===== src/rtl/ht16d35a_cmd_sequencer_if.sv =====
// Handshake/bus bundle between the HT16D35A command sequencer, the SPI
// controller it feeds and the host that issues display-RAM writes.
//   spi_activate/spi_in_cs/spi_out_data/spi_out_count : sequencer -> controller
//   spi_busy                                          : controller -> sequencer
//   req_valid/req_cs/req_addr/req_data/req_len        : host -> sequencer
//   req_ready                                         : sequencer -> host
// Modports: master = sequencer side, slave = controller/host side.
interface ht16d35a_cmd_sequencer_if #(
    parameter int NUM_SELECTS  = 2,
    parameter int OUT_BYTES    = 8,
    parameter int OUT_BYTES_SZ = $clog2(OUT_BYTES)
);
    logic                          spi_activate;
    logic [NUM_SELECTS-1:0]        spi_in_cs;
    logic [OUT_BYTES-1:0][7:0]     spi_out_data;
    logic [OUT_BYTES_SZ-1:0]       spi_out_count;
    logic                          spi_busy;
    logic                          req_valid;
    logic                          req_ready;
    logic [NUM_SELECTS-1:0]        req_cs;
    logic [7:0]                    req_addr;
    logic [OUT_BYTES-3:0][7:0]     req_data;
    logic [OUT_BYTES_SZ-1:0]       req_len;

    modport master (
        output spi_activate, spi_in_cs, spi_out_data, spi_out_count, req_ready,
        input  spi_busy, req_valid, req_cs, req_addr, req_data, req_len
    );

    modport slave (
        input  spi_activate, spi_in_cs, spi_out_data, spi_out_count, req_ready,
        output spi_busy, req_valid, req_cs, req_addr, req_data, req_len
    );
endinterface


===== src/rtl/ht16d35a_cmd_sequencer.sv =====
// Command source for the HT16D35A SPI controller. After reset it waits out the
// driver power-up time, broadcasts the init sequence (soft reset, oscillator +
// display on, global brightness) and then turns each host write request into
// one SPI transaction {0x80, addr, payload...}.
// Ports:
//   clk, reset_n  : clock, asynchronous active-low reset
//   bus (master)  : controller handshake (activate/busy, cs, byte buffer, count)
//                   and host request channel (valid/ready, cs, addr, data, len)
//   init_done     : init sequence finished, requests are accepted
//   error         : sticky, set on an accept timeout or an illegal req_len
module ht16d35a_cmd_sequencer #(
    parameter int         NUM_SELECTS  = 2,
    parameter int         OUT_BYTES    = 8,
    parameter int         OUT_BYTES_SZ = $clog2(OUT_BYTES),
    parameter int         CLK_POWERUP  = 500000,
    parameter int         CLK_SWRESET  = 50000,
    parameter logic [7:0] BRIGHTNESS   = 8'h40,
    parameter int         ACCEPT_TMO   = 64
) (
    input  logic                      clk,
    input  logic                      reset_n,
    ht16d35a_cmd_sequencer_if.master  bus,
    output logic                      init_done,
    output logic                      error
);

    typedef enum logic [2:0] {
        S_POWERUP,
        S_LOAD,
        S_LAUNCH,
        S_WAIT_ACCEPT,
        S_WAIT_DONE,
        S_DELAY,
        S_READY
    } state_t;

    state_t                    state;
    logic [31:0]               cnt;
    logic [1:0]                idx;
    logic                      in_init;
    logic [NUM_SELECTS-1:0]    lat_cs;
    logic [OUT_BYTES-1:0][7:0] lat_bytes;
    logic [OUT_BYTES_SZ-1:0]   lat_count;

    logic [OUT_BYTES-1:0][7:0] init_bytes;
    logic [OUT_BYTES_SZ-1:0]   init_count;
    logic [OUT_BYTES-1:0][7:0] req_bytes;
    logic                      len_ok;

    always_comb begin
        bus.req_ready = (state == S_READY);
    end

    // Init table, indexed by idx.
    always_comb begin
        init_bytes = '0;
        init_count = '0;
        case (idx)
            2'd0: begin
                init_bytes[0] = 8'hCC;
            end
            2'd1: begin
                init_bytes[0] = 8'h35;
                init_bytes[1] = 8'h03;
                init_count    = OUT_BYTES_SZ'(1);
            end
            default: begin
                init_bytes[0] = 8'h37;
                init_bytes[1] = BRIGHTNESS;
                init_count    = OUT_BYTES_SZ'(1);
            end
        endcase
    end

    // Request frame: write command, start address, then req_len payload bytes.
    always_comb begin
        req_bytes    = '0;
        req_bytes[0] = 8'h80;
        req_bytes[1] = bus.req_addr;
        for (int unsigned i = 0; i < unsigned'(OUT_BYTES - 2); i++) begin
            if (i < 32'(bus.req_len)) begin
                req_bytes[i + 2] = bus.req_data[i];
            end
        end
        len_ok = (bus.req_len != '0) && (32'(bus.req_len) <= 32'(OUT_BYTES - 2));
    end

    always_ff @(posedge clk or negedge reset_n) begin
        if (!reset_n) begin
            state             <= S_POWERUP;
            cnt               <= '0;
            idx               <= '0;
            in_init           <= 1'b1;
            lat_cs            <= '0;
            lat_bytes         <= '0;
            lat_count         <= '0;
            bus.spi_activate  <= 1'b0;
            bus.spi_in_cs     <= '0;
            bus.spi_out_data  <= '0;
            bus.spi_out_count <= '0;
            init_done         <= 1'b0;
            error             <= 1'b0;
        end else begin
            case (state)
                S_POWERUP: begin
                    // Controller holds busy high while it is itself in reset.
                    if (cnt < 32'(CLK_POWERUP - 1)) begin
                        cnt <= cnt + 32'd1;
                    end else if (!bus.spi_busy) begin
                        state   <= S_LOAD;
                        idx     <= '0;
                        in_init <= 1'b1;
                    end
                end
                S_LOAD: begin
                    if (in_init) begin
                        bus.spi_in_cs     <= '1;
                        bus.spi_out_data  <= init_bytes;
                        bus.spi_out_count <= init_count;
                    end else begin
                        bus.spi_in_cs     <= lat_cs;
                        bus.spi_out_data  <= lat_bytes;
                        bus.spi_out_count <= lat_count;
                    end
                    // Activate is registered here so it is high exactly while
                    // the state is S_LAUNCH / S_WAIT_ACCEPT.
                    bus.spi_activate <= 1'b1;
                    cnt              <= '0;
                    state            <= S_LAUNCH;
                end
                S_LAUNCH: begin
                    cnt   <= cnt + 32'd1;
                    state <= S_WAIT_ACCEPT;
                end
                S_WAIT_ACCEPT: begin
                    // cnt counts cycles since activate rose, so the timeout
                    // fires after exactly ACCEPT_TMO cycles of activate.
                    if (bus.spi_busy) begin
                        bus.spi_activate <= 1'b0;
                        state            <= S_WAIT_DONE;
                    end else if (cnt >= 32'(ACCEPT_TMO - 1)) begin
                        bus.spi_activate <= 1'b0;
                        error            <= 1'b1;
                        init_done        <= 1'b1;
                        in_init          <= 1'b0;
                        state            <= S_READY;
                    end else begin
                        cnt <= cnt + 32'd1;
                    end
                end
                S_WAIT_DONE: begin
                    if (!bus.spi_busy) begin
                        if (in_init && idx == 2'd0) begin
                            cnt   <= '0;
                            state <= S_DELAY;
                        end else if (in_init && idx == 2'd1) begin
                            idx   <= 2'd2;
                            state <= S_LOAD;
                        end else begin
                            init_done <= 1'b1;
                            in_init   <= 1'b0;
                            state     <= S_READY;
                        end
                    end
                end
                S_DELAY: begin
                    if (cnt >= 32'(CLK_SWRESET - 1)) begin
                        idx   <= 2'd1;
                        state <= S_LOAD;
                    end else begin
                        cnt <= cnt + 32'd1;
                    end
                end
                S_READY: begin
                    if (bus.req_valid) begin
                        if (len_ok) begin
                            lat_cs    <= bus.req_cs;
                            lat_bytes <= req_bytes;
                            lat_count <= bus.req_len + OUT_BYTES_SZ'(1);
                            in_init   <= 1'b0;
                            state     <= S_LOAD;
                        end else begin
                            error <= 1'b1;
                        end
                    end
                end
                default: begin
                    state <= S_POWERUP;
                end
            endcase
        end
    end

endmodule


===== src/flat_wrapper.sv =====
// flat-port wrapper written by rule: the top's interface ports become plain ports
module ht16d35a_cmd_sequencer_flat 
#(
    parameter int         NUM_SELECTS  = 2,
    parameter int         OUT_BYTES    = 8,
    parameter int         OUT_BYTES_SZ = $clog2(OUT_BYTES),
    parameter int         CLK_POWERUP  = 500000,
    parameter int         CLK_SWRESET  = 50000,
    parameter logic [7:0] BRIGHTNESS   = 8'h40,
    parameter int         ACCEPT_TMO   = 64
)
  (clk, reset_n, init_done, error, bus_spi_activate, bus_spi_in_cs, bus_spi_out_data, bus_spi_out_count, bus_req_ready, bus_spi_busy, bus_req_valid, bus_req_cs, bus_req_addr, bus_req_data, bus_req_len);
  ht16d35a_cmd_sequencer_if #(.NUM_SELECTS(NUM_SELECTS), .OUT_BYTES(OUT_BYTES), .OUT_BYTES_SZ(OUT_BYTES_SZ)) bus_i ();
  input  logic clk;
  input  logic reset_n;
  output logic init_done;
  output logic error;
  output wire logic [$bits(bus_i.spi_activate)-1:0] bus_spi_activate;
  output wire logic [$bits(bus_i.spi_in_cs)-1:0] bus_spi_in_cs;
  output wire logic [$bits(bus_i.spi_out_data)-1:0] bus_spi_out_data;
  output wire logic [$bits(bus_i.spi_out_count)-1:0] bus_spi_out_count;
  output wire logic [$bits(bus_i.req_ready)-1:0] bus_req_ready;
  input wire logic [$bits(bus_i.spi_busy)-1:0] bus_spi_busy;
  input wire logic [$bits(bus_i.req_valid)-1:0] bus_req_valid;
  input wire logic [$bits(bus_i.req_cs)-1:0] bus_req_cs;
  input wire logic [$bits(bus_i.req_addr)-1:0] bus_req_addr;
  input wire logic [$bits(bus_i.req_data)-1:0] bus_req_data;
  input wire logic [$bits(bus_i.req_len)-1:0] bus_req_len;
  assign bus_spi_activate = bus_i.spi_activate;
  assign bus_spi_in_cs = bus_i.spi_in_cs;
  assign bus_spi_out_data = bus_i.spi_out_data;
  assign bus_spi_out_count = bus_i.spi_out_count;
  assign bus_req_ready = bus_i.req_ready;
  assign bus_i.spi_busy = bus_spi_busy;
  assign bus_i.req_valid = bus_req_valid;
  assign bus_i.req_cs = bus_req_cs;
  assign bus_i.req_addr = bus_req_addr;
  assign bus_i.req_data = bus_req_data;
  assign bus_i.req_len = bus_req_len;
  ht16d35a_cmd_sequencer #(.NUM_SELECTS(NUM_SELECTS), .OUT_BYTES(OUT_BYTES), .OUT_BYTES_SZ(OUT_BYTES_SZ), .CLK_POWERUP(CLK_POWERUP), .CLK_SWRESET(CLK_SWRESET), .BRIGHTNESS(BRIGHTNESS), .ACCEPT_TMO(ACCEPT_TMO)) u_core (.clk(clk), .reset_n(reset_n), .bus(bus_i), .init_done(init_done), .error(error));
endmodule

===== config.mk =====
export PLATFORM = asap7
export DESIGN_NAME = ht16d35a_cmd_sequencer_flat
export DESIGN_NICKNAME = d
export VERILOG_FILES = /design/src/rtl/ht16d35a_cmd_sequencer_if.sv /design/src/rtl/ht16d35a_cmd_sequencer.sv /design/src/flat_wrapper.sv
export SDC_FILE = /design/constraint.sdc
export NUM_CORES = 1
export LEC_CHECK = 0
export BUFFER_PORTS_ARGS = -buffer_cell BUFx2_ASAP7_75t_R
export CAP_MARGIN = 10
export CORE_ASPECT_RATIO = 1.4
export CORE_MARGIN = 2.5
export CORE_UTILIZATION = 50
export CORNER = WC
export DETAILED_ROUTE_END_ITERATION = 6
export HOLD_SLACK_MARGIN = 10.0
export PLACE_DENSITY = 0.82
export SLEW_MARGIN = 30
export SYNTH_ARGS = -nofsm -noshare
export SYNTH_HDL_FRONTEND = slang
export SYNTH_SLANG_ARGS = --single-unit

===== constraint.sdc =====
# times in ps, capacitances in fF
create_clock -name clk -period 590 [get_ports clk]
set_clock_uncertainty 10 [all_clocks]
set_input_delay 118 -clock clk [delete_from_list [all_inputs] [get_ports clk]]
set_output_delay 118 -clock clk [all_outputs]
set_load 2 [all_outputs]

Word level (Yosys, flattened, before mapping)
Cells that the tools add are included.
- output and inout port bits: 73
- input port bits: 65
- register bits: 172
- word-level logic and storage cells: 141
- equal/unequal tests: 24
- multiplexer cells: 58
- reduce and logical (&&, ||, !) cells: 20
- $lt $le $gt $ge: 10
- $add $sub $neg: 2
- operators by type and width (cell ; number):
    $mux 32 ; 6
    $pmux 32 s6 ; 1
    $mux 64 ; 1
    $mux 8 ; 6
    $mux 3 ; 11
    $add 32x1->32 const B ; 1
    $ge 32x16->1 const B ; 1
    $ge 32x6->1 const B ; 1
    $lt 32x19->1 const B ; 1
    $pmux 3 s7 ; 1
    $reduce_and 7->1 ; 3
    $mux 1 ; 18
    $ne 2x2->1 const B ; 9
    $pmux 8 s2 ; 1
    $mux 2 ; 7
    $ne 2x1->1 const B ; 7
    $pmux 7 s2 ; 1
    $reduce_and 10->1 ; 1
    $eq 3x3->1 const B ; 3
    $eq 3x2->1 const B ; 2
    $lt 1x3->1 const A ; 2
    $lt 2x3->1 const A ; 2
    $lt 3x3->1 const A ; 2
    $pmux 1 s2 ; 3
    other kinds (18) ; 23

Longest topological paths before layout
Gate-level depths: netlist (run 1).
- word-level depth: 6
- mapped depth: 10
- mapped depth without buffers: 7

Worst setup path after synthesis (run 1)
No wires, ideal clock.
- kind: register to register
- start point: register u_core.cnt[1]
- end point: register u_core.cnt[31]
- data required time: 569.1 ps
- slack: -30.4 ps
- stages on the path, launching flop included: 10
- data arrival time: 599.5 ps
- clock period less this slack: 620.4 ps
- buffers on the path: 2
- cells stage by stage: DFFASRHQNx1 OR4x1 OR5x1 BUFx3 OR3x1 OR4x1 OR3x1 AO21x1 AO32x1 BUFx3
- word-level cells in the longest chain between the ends: 4
- elaborated cells on any way between the ends: 13
- those cells by class: 1 x add/sub; 3 x order compare; 3 x eq/ne; 5 x mux; 1 x reduce/logical
- RTL lines (element ; RTL line ; RTL):
    start, declared ; ht16d35a_cmd_sequencer.sv:38 ; logic [31:0] cnt;
    start signal, assigned ; ht16d35a_cmd_sequencer.sv:108 ; cnt <= cnt + 32'd1;
    start signal, assigned ; ht16d35a_cmd_sequencer.sv:132 ; cnt <= cnt + 32'd1;
    start signal, assigned ; ht16d35a_cmd_sequencer.sv:148 ; cnt <= cnt + 32'd1;
    $add 32x1->32 ; - ;
    $mux 32 ; ht16d35a_cmd_sequencer.sv:141 ; end else if (cnt >= 32'(ACCEPT_TMO - 1)) begin
    $mux 32 ; ht16d35a_cmd_sequencer.sv:138 ; if (bus.spi_busy) begin
    $pmux 32 s6 ; ht16d35a_cmd_sequencer.sv:104 ; case (state)
Parallel ways exist; a longest one is shown, timed or not. The select of a mux whose other input is x is not followed.
A chain may end at the register's enable or synchronous reset.

Worst setup path after layout (run 1)
- start point: register u_core.cnt[0]
- end point: register u_core.cnt[22]
Same word-level chain as after synthesis.

==> results of run 1 <==
==> flip-flops by register name, indices dropped and copies added (netlist names), 2 cells and up <==
name,cells
u_core.bus.spi_out_data,61
u_core.lat_bytes,57
u_core.cnt,32
u_core.bus.spi_out_count,3
u_core.lat_count,3
u_core.state,3
u_core.bus.spi_in_cs,2
u_core.idx,2
u_core.lat_cs,2
==> synthesized netlist by cell type, types with 2 or more instances <==
| master | count | area (um^2) |
|---|---|---|
| AOI21x1 | 11 | 1.28 |
| AND4x1 | 21 | 2.14 |
| AO32x1 | 6 | 0.700 |
| NAND2x1 | 29 | 2.54 |
| BUFx2 | 63 | 4.59 |
| AO221x1 | 3 | 0.437 |
| AND3x1 | 93 | 8.14 |
| OA21x2 | 28 | 2.86 |
| OAI22x1 | 15 | 2.19 |
| AND2x2 | 17 | 1.49 |
| OR3x1 | 32 | 2.80 |
| OR4x1 | 12 | 1.22 |
| NOR2x1 | 32 | 2.80 |
| AO21x1 | 138 | 12.1 |
| OR2x2 | 4 | 0.350 |
| BUFx3 | 4 | 0.350 |
| DFFASRHQNx1 | 169 | 64.1 |
| AND5x1 | 2 | 0.233 |
| OR5x1 | 10 | 1.17 |
| OA211x2 | 11 | 1.28 |
| OAI21x1 | 27 | 3.15 |
| INVx1 | 148 | 6.47 |
==> per-layer routing <==
layer  wire, um  share of wire [%]  GRT usage, %
M3         1450                 51          16.2
M7            0                  0             0
M6            0                  0             0
M5          104                3.7          2.30
M2          970                 34          17.3
M4          314                 11          2.11
==> kinds of logic after synthesis <==
| family | count (synthesis) |
|---|---|
| simple gates | 254 |
| flops | 169 |
| other cells | 1 |
| buf+inv | 215 |
| xor+xnor | 1 |
| compound gates | 244 |
==> path summary, 6_finish.rpt <==
kind	from	end	slack (ps)	cells past startpoint
worst min-delay path	reset_n	u_core.lat_bytes[29]$_DFFE_PN0P_	21	3
worst min register to register	u_core.lat_bytes[7]$_DFFE_PN0P_	u_core.lat_bytes[7]$_DFFE_PN0P_	69	1
worst max-delay path	u_core.cnt[0]$_DFFE_PN0P_	u_core.cnt[22]$_DFFE_PN0P_	21	8
worst max register to register	u_core.cnt[0]$_DFFE_PN0P_	u_core.cnt[22]$_DFFE_PN0P_	21	8
min in group clk	bus_req_data[8]	u_core.lat_bytes[24]$_DFFE_PN0P_	28	3
max in group asynchronous	reset_n	u_core.bus.spi_out_data[26]$_DFFE_PN0P_	371	5
==> power groups by stage <==
| stage | registers (mW) | clock network, mW | logic (mW) |
|---|---|---|---|
| final | 0.441 | 0.225 | 0.717 |
| after global routing | 0.447 | 0.235 | 0.753 |
| after CTS | 0.441 | 0.227 | 0.711 |
| after detailed placement | 0.447 | 0 | 0.707 |
| after global placement | 0.444 | 0 | 0.699 |
| after floorplan | 0.448 | 0 | 0.538 |
==> tightest hold or removal path, cell delays in order <==
cell,delay (ps)
BUFx2,19
BUFx2,24
BUFx8,32
==> layout make-up <==
type,instances,share of cell area (%)
sequential,169,41.7
clock buffer,24,2.91
tap,136,2.58
multi-input combinational,499,31.4
tie,169,4.81
clock inverter,7,0.569
timing repair buffer,228,11.9
inverter,148,4.21
==> repair_timing <==
action	in CTS	in global routing
endpoints found under the setup margin	0	1
hold buffers	16	2
hold endpoints to repair	20	3
gates resized for setup	0	1
==> qor.yml, run 1 <==
run_status:
  status: "completed"
routing:
  wl_per_cell_um: 2.06
  dr.first_iter.drc_count: 294
  postRouteAntennaNets: 0
  vias_per_cell: 6.84
  wirelength_um: 2840
  vias: 9443
  first_pass_iters: 4
  drcViolationCount: 0
worst_setup_path:
  worst_path_most_repeated_cell: "OR4x1"
  cpMaxStageDelayCell: "DFFASRHQNx1"
  crit_family: "simple AND/OR/NAND/NOR gates"
  end_kind: "register"
  cp.arrival_ps: 648
  cpPeakStageDelay_ps: 106
  crit_type: "reg -> reg"
  path_cells: "OR4x1, OR5x1, OR4x1, BUFx2, NOR2x1, AND2x2, NAND2x1, OAI22x1"
  crit_fanout: 7
  required_ps: 669
  start_kind: "register"
  crit_buf_inv: 1
synth:
  avgSynthCellArea_um2: 0.140
  synth-seq-area-share_pct: 51.8
  synth_comb_area_leader: "compound AO/OA/AOI/OAI gates"
  synth_simple_gate_area_share_pct: 18.8
  synth-compound-area-share_pct: 20.1
  ys_warn_count: 1
  synth_ff_type: "DFFASRHQNx1"
  synth_xor_xnor_area_share_pct: 0.130
  synth_fa_ha_area_share_pct: 0
  ys_ff_latch: 169
  synth_area_um2: 124
  postSynthCellCount: 884
  synth_cell_types: 31
  async_flop_share_pct: 100
timing:
  setup_ws_ps: 21.1
  fin_crit_sh_pct: 96.4
  finalSetupViolCount: 0
  whs_ps: 21.0
  final_hold_viol_count: 0
  fin_crit_ps: 569
  rsz0062_at_grt: "no"
  tns_ps: 0
  relSlewSlack_pct: 35.7
  finalMaxSlewViolations: 0
  fmax_mhz: 1760
  tightest_slew_ps: 206
clock_network:
  cts_tree: "built"
  clk_latency_ps: 125
  cts_max_path_buffers: 2
  clk_pin_slew_ps: 24
  htree_levels: 4
  numClockSinks: 169
  postCtsSetupRepairBufs: 0
  cts-root-buf: "BUFx4"
  cts_buffers: 17
pwr:
  ir_worst_vdd_uv: 2980
  p_sw_uw: 554
  switching_share_pct: 40.1
  clkPwrFrac_pct: 16.3
  power_frac_comb_pct: 51.8
  finalPower_mw: 1.38
  p_seq_share_pct: 31.9
  p_int_uw: 828
  powerDensity_mw_per_mm2: 8990
  p_leak_nw: 1550
global_routing:
  grt_pass1_wl_um: 4420
  grt_pass1_vias: 8473
  gr-total-overflow: 0
  grtUsageTotal_pct: 7.80
  grt_max_degree: 93
layout:
  final_common_cell: "BUFx2"
  fillCellCount: 1217
  multi_input_area_um2: 48.2
  diodes: 0
  drive_above_1_share_pct: 25.9
  register_area_um2: 64.1
  nets: 1297
  final_cell_mix: "BUFx2 (211), DFFASRHQNx1 (169), TIEHIx1 (169)"
  fin_util_pct: 63.3
  stdcell_area_um2: 154
  syn_to_final_growth_pct: 24.3
  final_cells: 1380
placed_design:
  dp_cells: 1327
  io_buffers: 137
  placed_cell_area_um2: 146
  place_ws_ps: 13.2
  dp_hpwl_um: 2080
  gp_congestion: 0.570
floorplanning:
  die_area_um2: 432
  die_w_um: 18.3
  io_pins: 138
  die-height_um: 23.6
  rows: 68
  start_util_pct: 50.9
  core-area_um2: 243
flow_run:
  cap_viol_max_count: 0
worst_hold_path:
  worstHoldPathType: "in -> async"
Power figures use the tool's default switching activity.
==> run 2: changes to the inputs <==
--- a/config.mk
+++ b/config.mk
@@ -11,6 +11,7 @@
 export CORE_MARGIN = 2.5
 export CORE_UTILIZATION = 50
 export CORNER = WC
+export CTS_BUF_LIST = BUFx4_ASAP7_75t_R BUFx8_ASAP7_75t_R
 export DETAILED_ROUTE_END_ITERATION = 6
 export HOLD_SLACK_MARGIN = 10.0
 export PLACE_DENSITY = 0.82
==> run 2 against run 1 <==
Via count shrank 1.1%. Utilization shrank 0.58 points. Register-to-register slack is essentially flat. Worst hold slack lost 2.4 ps. Routed wire length shrank 1.2%. Sequential cell count is the same. Power shrank 2.8%. Critical endpoint is now u_core.cnt[23]$_DFFE_PN0P_.
==> qor.yml, run 2 (same netlist as run 1, synthesis figures left out) <==
worst_setup_path:
  path_cells: "INVx1, AND3x1, BUFx5, NOR2x1, AND2x2, OA21x2, AO21x1"
  cpMaxStageDelayCell: "DFFASRHQNx1"
  cpPeakStageDelay_ps: 118
  crit_type: "reg -> reg"
  crit_fanout: 45
  start_kind: "register"
  required_ps: 688
  end_kind: "register"
  crit_family: "simple AND/OR/NAND/NOR gates"
  cp.arrival_ps: 667
  crit_buf_inv: 2
layout:
  stdcell_area_um2: 152
  nets: 1290
  final_cells: 1373
  reg.largest.list: "u_core.bus.spi_out_data (61), u_core.lat_bytes (57), u_core.cnt (32)"
  fillCellCount: 1249
  drive_above_1_share_pct: 25.4
  final_cell_mix: "BUFx2 (202), DFFASRHQNx1 (169), TIEHIx1 (169)"
  regMostFlops: "u_core.bus.spi_out_data"
  diodes: 0
  fin_util_pct: 62.7
  largest_reg_flops: 61
  final_common_cell: "BUFx2"
  syn_to_final_growth_pct: 23.2
worst_hold_path:
  worstHoldPathType: "in -> reg"
global_routing:
  gr-total-overflow: 0
  grt_pass1_vias: 8399
  grtUsageTotal_pct: 7.76
  grt_max_degree: 93
  grt_pass1_wl_um: 4390
floorplanning:
  start_util_pct: 50.9
  core-area_um2: 243
  die_area_um2: 432
  die-height_um: 23.6
  die_w_um: 18.3
  rows: 68
  io_pins: 138
placed_design:
  place_ws_ps: 13.2
  placed_cell_area_um2: 146
  dp_cells: 1327
  io_buffers: 137
  gp_congestion: 0.570
  dp_hpwl_um: 2080
timing:
  whs_ps: 18.6
  fin_crit_ps: 569
  tns_ps: 0
  relSlewSlack_pct: 36.5
  fin_crit_sh_pct: 96.4
  finalSetupViolCount: 0
  setup_ws_ps: 21.2
  final_hold_viol_count: 0
  rsz0062_at_grt: "no"
  finalMaxSlewViolations: 0
  fmax_mhz: 1760
  tightest_slew_ps: 203
clock_network:
  cts_buffers: 17
  htree_levels: 4
  clk_latency_ps: 118
  clk_pin_slew_ps: 27
  cts_max_path_buffers: 2
  cts-root-buf: "BUFx4"
  postCtsSetupRepairBufs: 0
  cts_tree: "built"
  numClockSinks: 169
pwr:
  ir_worst_vdd_uv: 2990
  finalPower_mw: 1.34
  p_leak_nw: 1520
  powerDensity_mw_per_mm2: 8820
routing:
  vias: 9342
  vias_per_cell: 6.80
  postRouteAntennaNets: 0
  drcViolationCount: 0
  wl_per_cell_um: 2.05
  first_pass_iters: 4
  wirelength_um: 2810
  dr.first_iter.drc_count: 229
run_status:
  status: "completed"
flow_run:
  cap_viol_max_count: 0
==> run 2: cell count changes in the layout (fill, tap and decap cells not counted) <==
cell / before / now
BUFx10: 19 / 0
BUFx8: 3 / 19
BUFx2: 211 / 202
INVx2: 0 / 3
BUFx4: 1 / 3
NOR2x1: 31 / 32
NOR2x2: 1 / 0
==> run 2: worst paths after layout <==
check	end	slack [ps]	startpoint	cells after the start
min in group asynchronous	u_core.bus.spi_out_data[29]$_DFFE_PN0P_	30	reset_n	3
worst max register to register	u_core.cnt[23]$_DFFE_PN0P_	21	u_core.state[0]$_DFFE_PN0P_	7
max in group asynchronous	u_core.bus.spi_out_data[24]$_DFFE_PN0P_	395	reset_n	4
worst min-delay path	u_core.lat_bytes[19]$_DFFE_PN0P_	19	bus_req_data[3]	2
worst min register to register	u_core.lat_bytes[7]$_DFFE_PN0P_	70	u_core.lat_bytes[7]$_DFFE_PN0P_	1
worst max-delay path	u_core.cnt[23]$_DFFE_PN0P_	21	u_core.state[0]$_DFFE_PN0P_	7
==> run 2: report_power, final <==
part / internal (mW) / switching (mW) / leakage [nW]
Clock: 0.0941 / 0.0951 / 77.6
Combinational: 0.312 / 0.401 / 1090
Sequential: 0.388 / 0.0527 / 355
==> run 2: timing repair <==
action,4_1_cts,5_1_grt
hold buffers,0,11
resized for setup,0,0
endpoints found under the hold margin,0,12
==> run 2: final cells by class <==
cell class	instances	area, um^2	share of cell area, %
Tap cell	136	3.97	2.60
Clock buffer	21	3.46	2.27
Multi-Input combinational cell	499	48.2	31.6
Timing Repair Buffer	221	17.8	11.7
Sequential cell	169	64.1	42.0
Clock inverter	10	1.05	0.689
Tie cell	169	7.39	4.85
Inverter	148	6.47	4.25
==> run 2: worst register-to-register path: cells and delay by family, from the launching register on <==
kind	cells	stage delay [ps]
AOI/OAI and AO/OA	2	70
buffers and inverters	2	134
DFF	1	118
and+or+nand+nor	3	229
==> run 2: layer usage <==
metal / wire [um] / global-route usage, %
M3: 1420 / 15.8
M4: 321 / 2.44
M2: 957 / 17.0
M7: 0 / 0
M5: 107 / 2.54
M6: 0 / 0
==> run 3: changes to the inputs <==
--- a/config.mk
+++ b/config.mk
@@ -15,6 +15,7 @@
 export DETAILED_ROUTE_END_ITERATION = 6
 export HOLD_SLACK_MARGIN = 10.0
 export PLACE_DENSITY = 0.82
+export SETUP_SLACK_MARGIN = 30.0
 export SLEW_MARGIN = 30
 export SYNTH_ARGS = -nofsm -noshare
 export SYNTH_HDL_FRONTEND = slang
==> run 3 against run 2 <==
Worst setup slack better by 13 ps. Clock-buffer cell count stayed put. Clock power rose by 2%. Utilization shrank 0.32 points. Register-to-register slack improved by 13 ps. Die area unchanged.
==> qor.yml, run 3 (same netlist as run 1, synthesis figures left out) <==
placed_design:
  dp_cells: 1324
  io_buffers: 137
  dp_hpwl_um: 2110
  gp_congestion: 0.567
routing:
  routed-wl-m4_um: 316
  route.m3.wl_um: 1480
  m2_length_um: 975
  vias_per_cell: 6.86
  first_pass_iters: 4
  vias: 9385
  wl_per_cell_um: 2.11
  drcViolationCount: 0
  wirelength_um: 2890
  dr.first_iter.drc_count: 313
  postRouteAntennaNets: 0
timing:
  fin_crit_ps: 556
  finalSetupViolCount: 0
  fmax_mhz: 1800
  tns_ps: 0
  fin_crit_sh_pct: 94.2
  relSlewSlack_pct: 39.3
  rsz0062_at_grt: "yes"
  finalMaxSlewViolations: 0
  tightest_slew_ps: 194
  whs_ps: 17.4
  final_hold_viol_count: 0
worst_setup_path:
  required_ps: 687
  cp.arrival_ps: 653
  crit_type: "reg -> reg"
  crit_fanout: 5
  crit_start: "u_core.cnt[14]$_DFFE_PN0P_"
  start_kind: "register"
  end_kind: "register"
  r2r_start: "u_core.cnt[14]$_DFFE_PN0P_"
global_routing:
  grt_pass1_vias: 8425
  grt_max_degree: 75
  grtUsageTotal_pct: 7.91
  gr-total-overflow: 0
  grt_pass1_wl_um: 4470
layout:
  regMostFlops: "u_core.bus.spi_out_data"
  nets: 1286
  diodes: 0
  reg.largest.list: "u_core.bus.spi_out_data (61), u_core.lat_bytes (57), u_core.cnt (32)"
  syn_to_final_growth_pct: 22.6
  drive_above_1_share_pct: 25.3
  final_cells: 1369
  largest_reg_flops: 61
  final_cell_mix: "BUFx2 (200), DFFASRHQNx1 (169), TIEHIx1 (169)"
  final_common_cell: "BUFx2"
floorplanning:
  die_area_um2: 432
  start_util_pct: 50.9
  rows: 68
  io_pins: 138
  die-height_um: 23.6
  core-area_um2: 243
  die_w_um: 18.3
worst_hold_path:
  worstHoldPathType: "in -> reg"
  hp-start: "bus_req_cs[1]"
clock_network:
  numClockSinks: 169
  cts-root-buf: "BUFx4"
  clk_latency_ps: 119
  cts_tree: "built"
  clk_pin_slew_ps: 28
  htree_levels: 4
  cts_max_path_buffers: 2
  cts_buffers: 17
flow_run:
  cap_viol_max_count: 0
pwr:
  finalPower_mw: 1.35
  p_leak_nw: 1510
  ir_worst_vdd_uv: 3890
  powerDensity_mw_per_mm2: 8910
run_status:
  status: "completed"
## run 3: worst paths after layout
| kind | to | slack [ps] | cells past startpoint |
|---|---|---|---|
| setup / recovery | u_core.cnt[31]$_DFFE_PN0P_ | 34 | 8 |
| max in group asynchronous | u_core.bus.spi_out_data[25]$_DFFE_PN0P_ | 346 | 3 |
| min in group asynchronous | u_core.bus.spi_out_data[28]$_DFFE_PN0P_ | 21 | 2 |
| setup reg to reg | u_core.cnt[31]$_DFFE_PN0P_ | 34 | 8 |
| hold reg to reg | u_core.lat_bytes[7]$_DFFE_PN0P_ | 71 | 1 |
| hold / removal | u_core.lat_cs[1]$_DFFE_PN0P_ | 17 | 2 |
## run 3: cell type report
cell class / count / area, um^2
Fill cell: 1232 / 91.3
Sequential cell: 169 / 64.1
Multi-Input combinational cell: 499 / 48.2
Timing Repair Buffer: 217 / 16.7
Tie cell: 169 / 7.39
Inverter: 148 / 6.49
Tap cell: 136 / 3.97
Clock buffer: 21 / 3.60
Clock inverter: 10 / 1.21
## run 3: critical path, stage by stage (launching register included)
cell         delay [ps]
DFFASRHQNx1         117
BUFx3                46
OR4x1                51
OR4x1                60
OR3x1                61
OR4x1                66
OR3x1                54
AO21x1               34
AO32x1               44
## run 3: routing by layer
| metal | vias up | global-route usage, % | share of wire, % |
|---|---|---|---|
| M7 | - | 0 | 0 |
| M6 | 0 | 0 | 0 |
| M5 | 0 | 2.35 | 4.0 |
| M4 | 92 | 2.61 | 11 |
| M3 | 693 | 16.7 | 51 |
| M2 | 5124 | 16.8 | 34 |
| M1 | 3476 | - | - |
## run 3: per-stage QoR
| stage | setup WS (ps) | util, % | area, um^2 |
|---|---|---|---|
| after CTS | 36.7 | 62.1 | 151 |
| after detailed placement | 16.8 | 60.0 | 146 |
| after global placement | 20.2 | 60.0 | 146 |
| after global routing | 28.1 | 62.4 | 152 |
| after floorplan | -30.4 | - | 131 |
| final | 34.4 | 62.4 | 152 |
## run 3: where the power goes
part	internal [mW]	total, mW	switching, mW	leakage, nW
combinational	0.309	0.716	0.405	1070
sequential	0.387	0.441	0.0531	355
clock	0.0979	0.193	0.0953	79.6
total	0.795	1.35	0.554	1510
## run 3: what timing repair did
item                                    4_1_cts  5_1_grt
hold buffers                                  1        4
endpoints found under the setup margin        2       18
gates resized for setup                       0        4
setup buffers                                 3        6
pin swaps                                     1        2
endpoints found under the hold margin        12        4
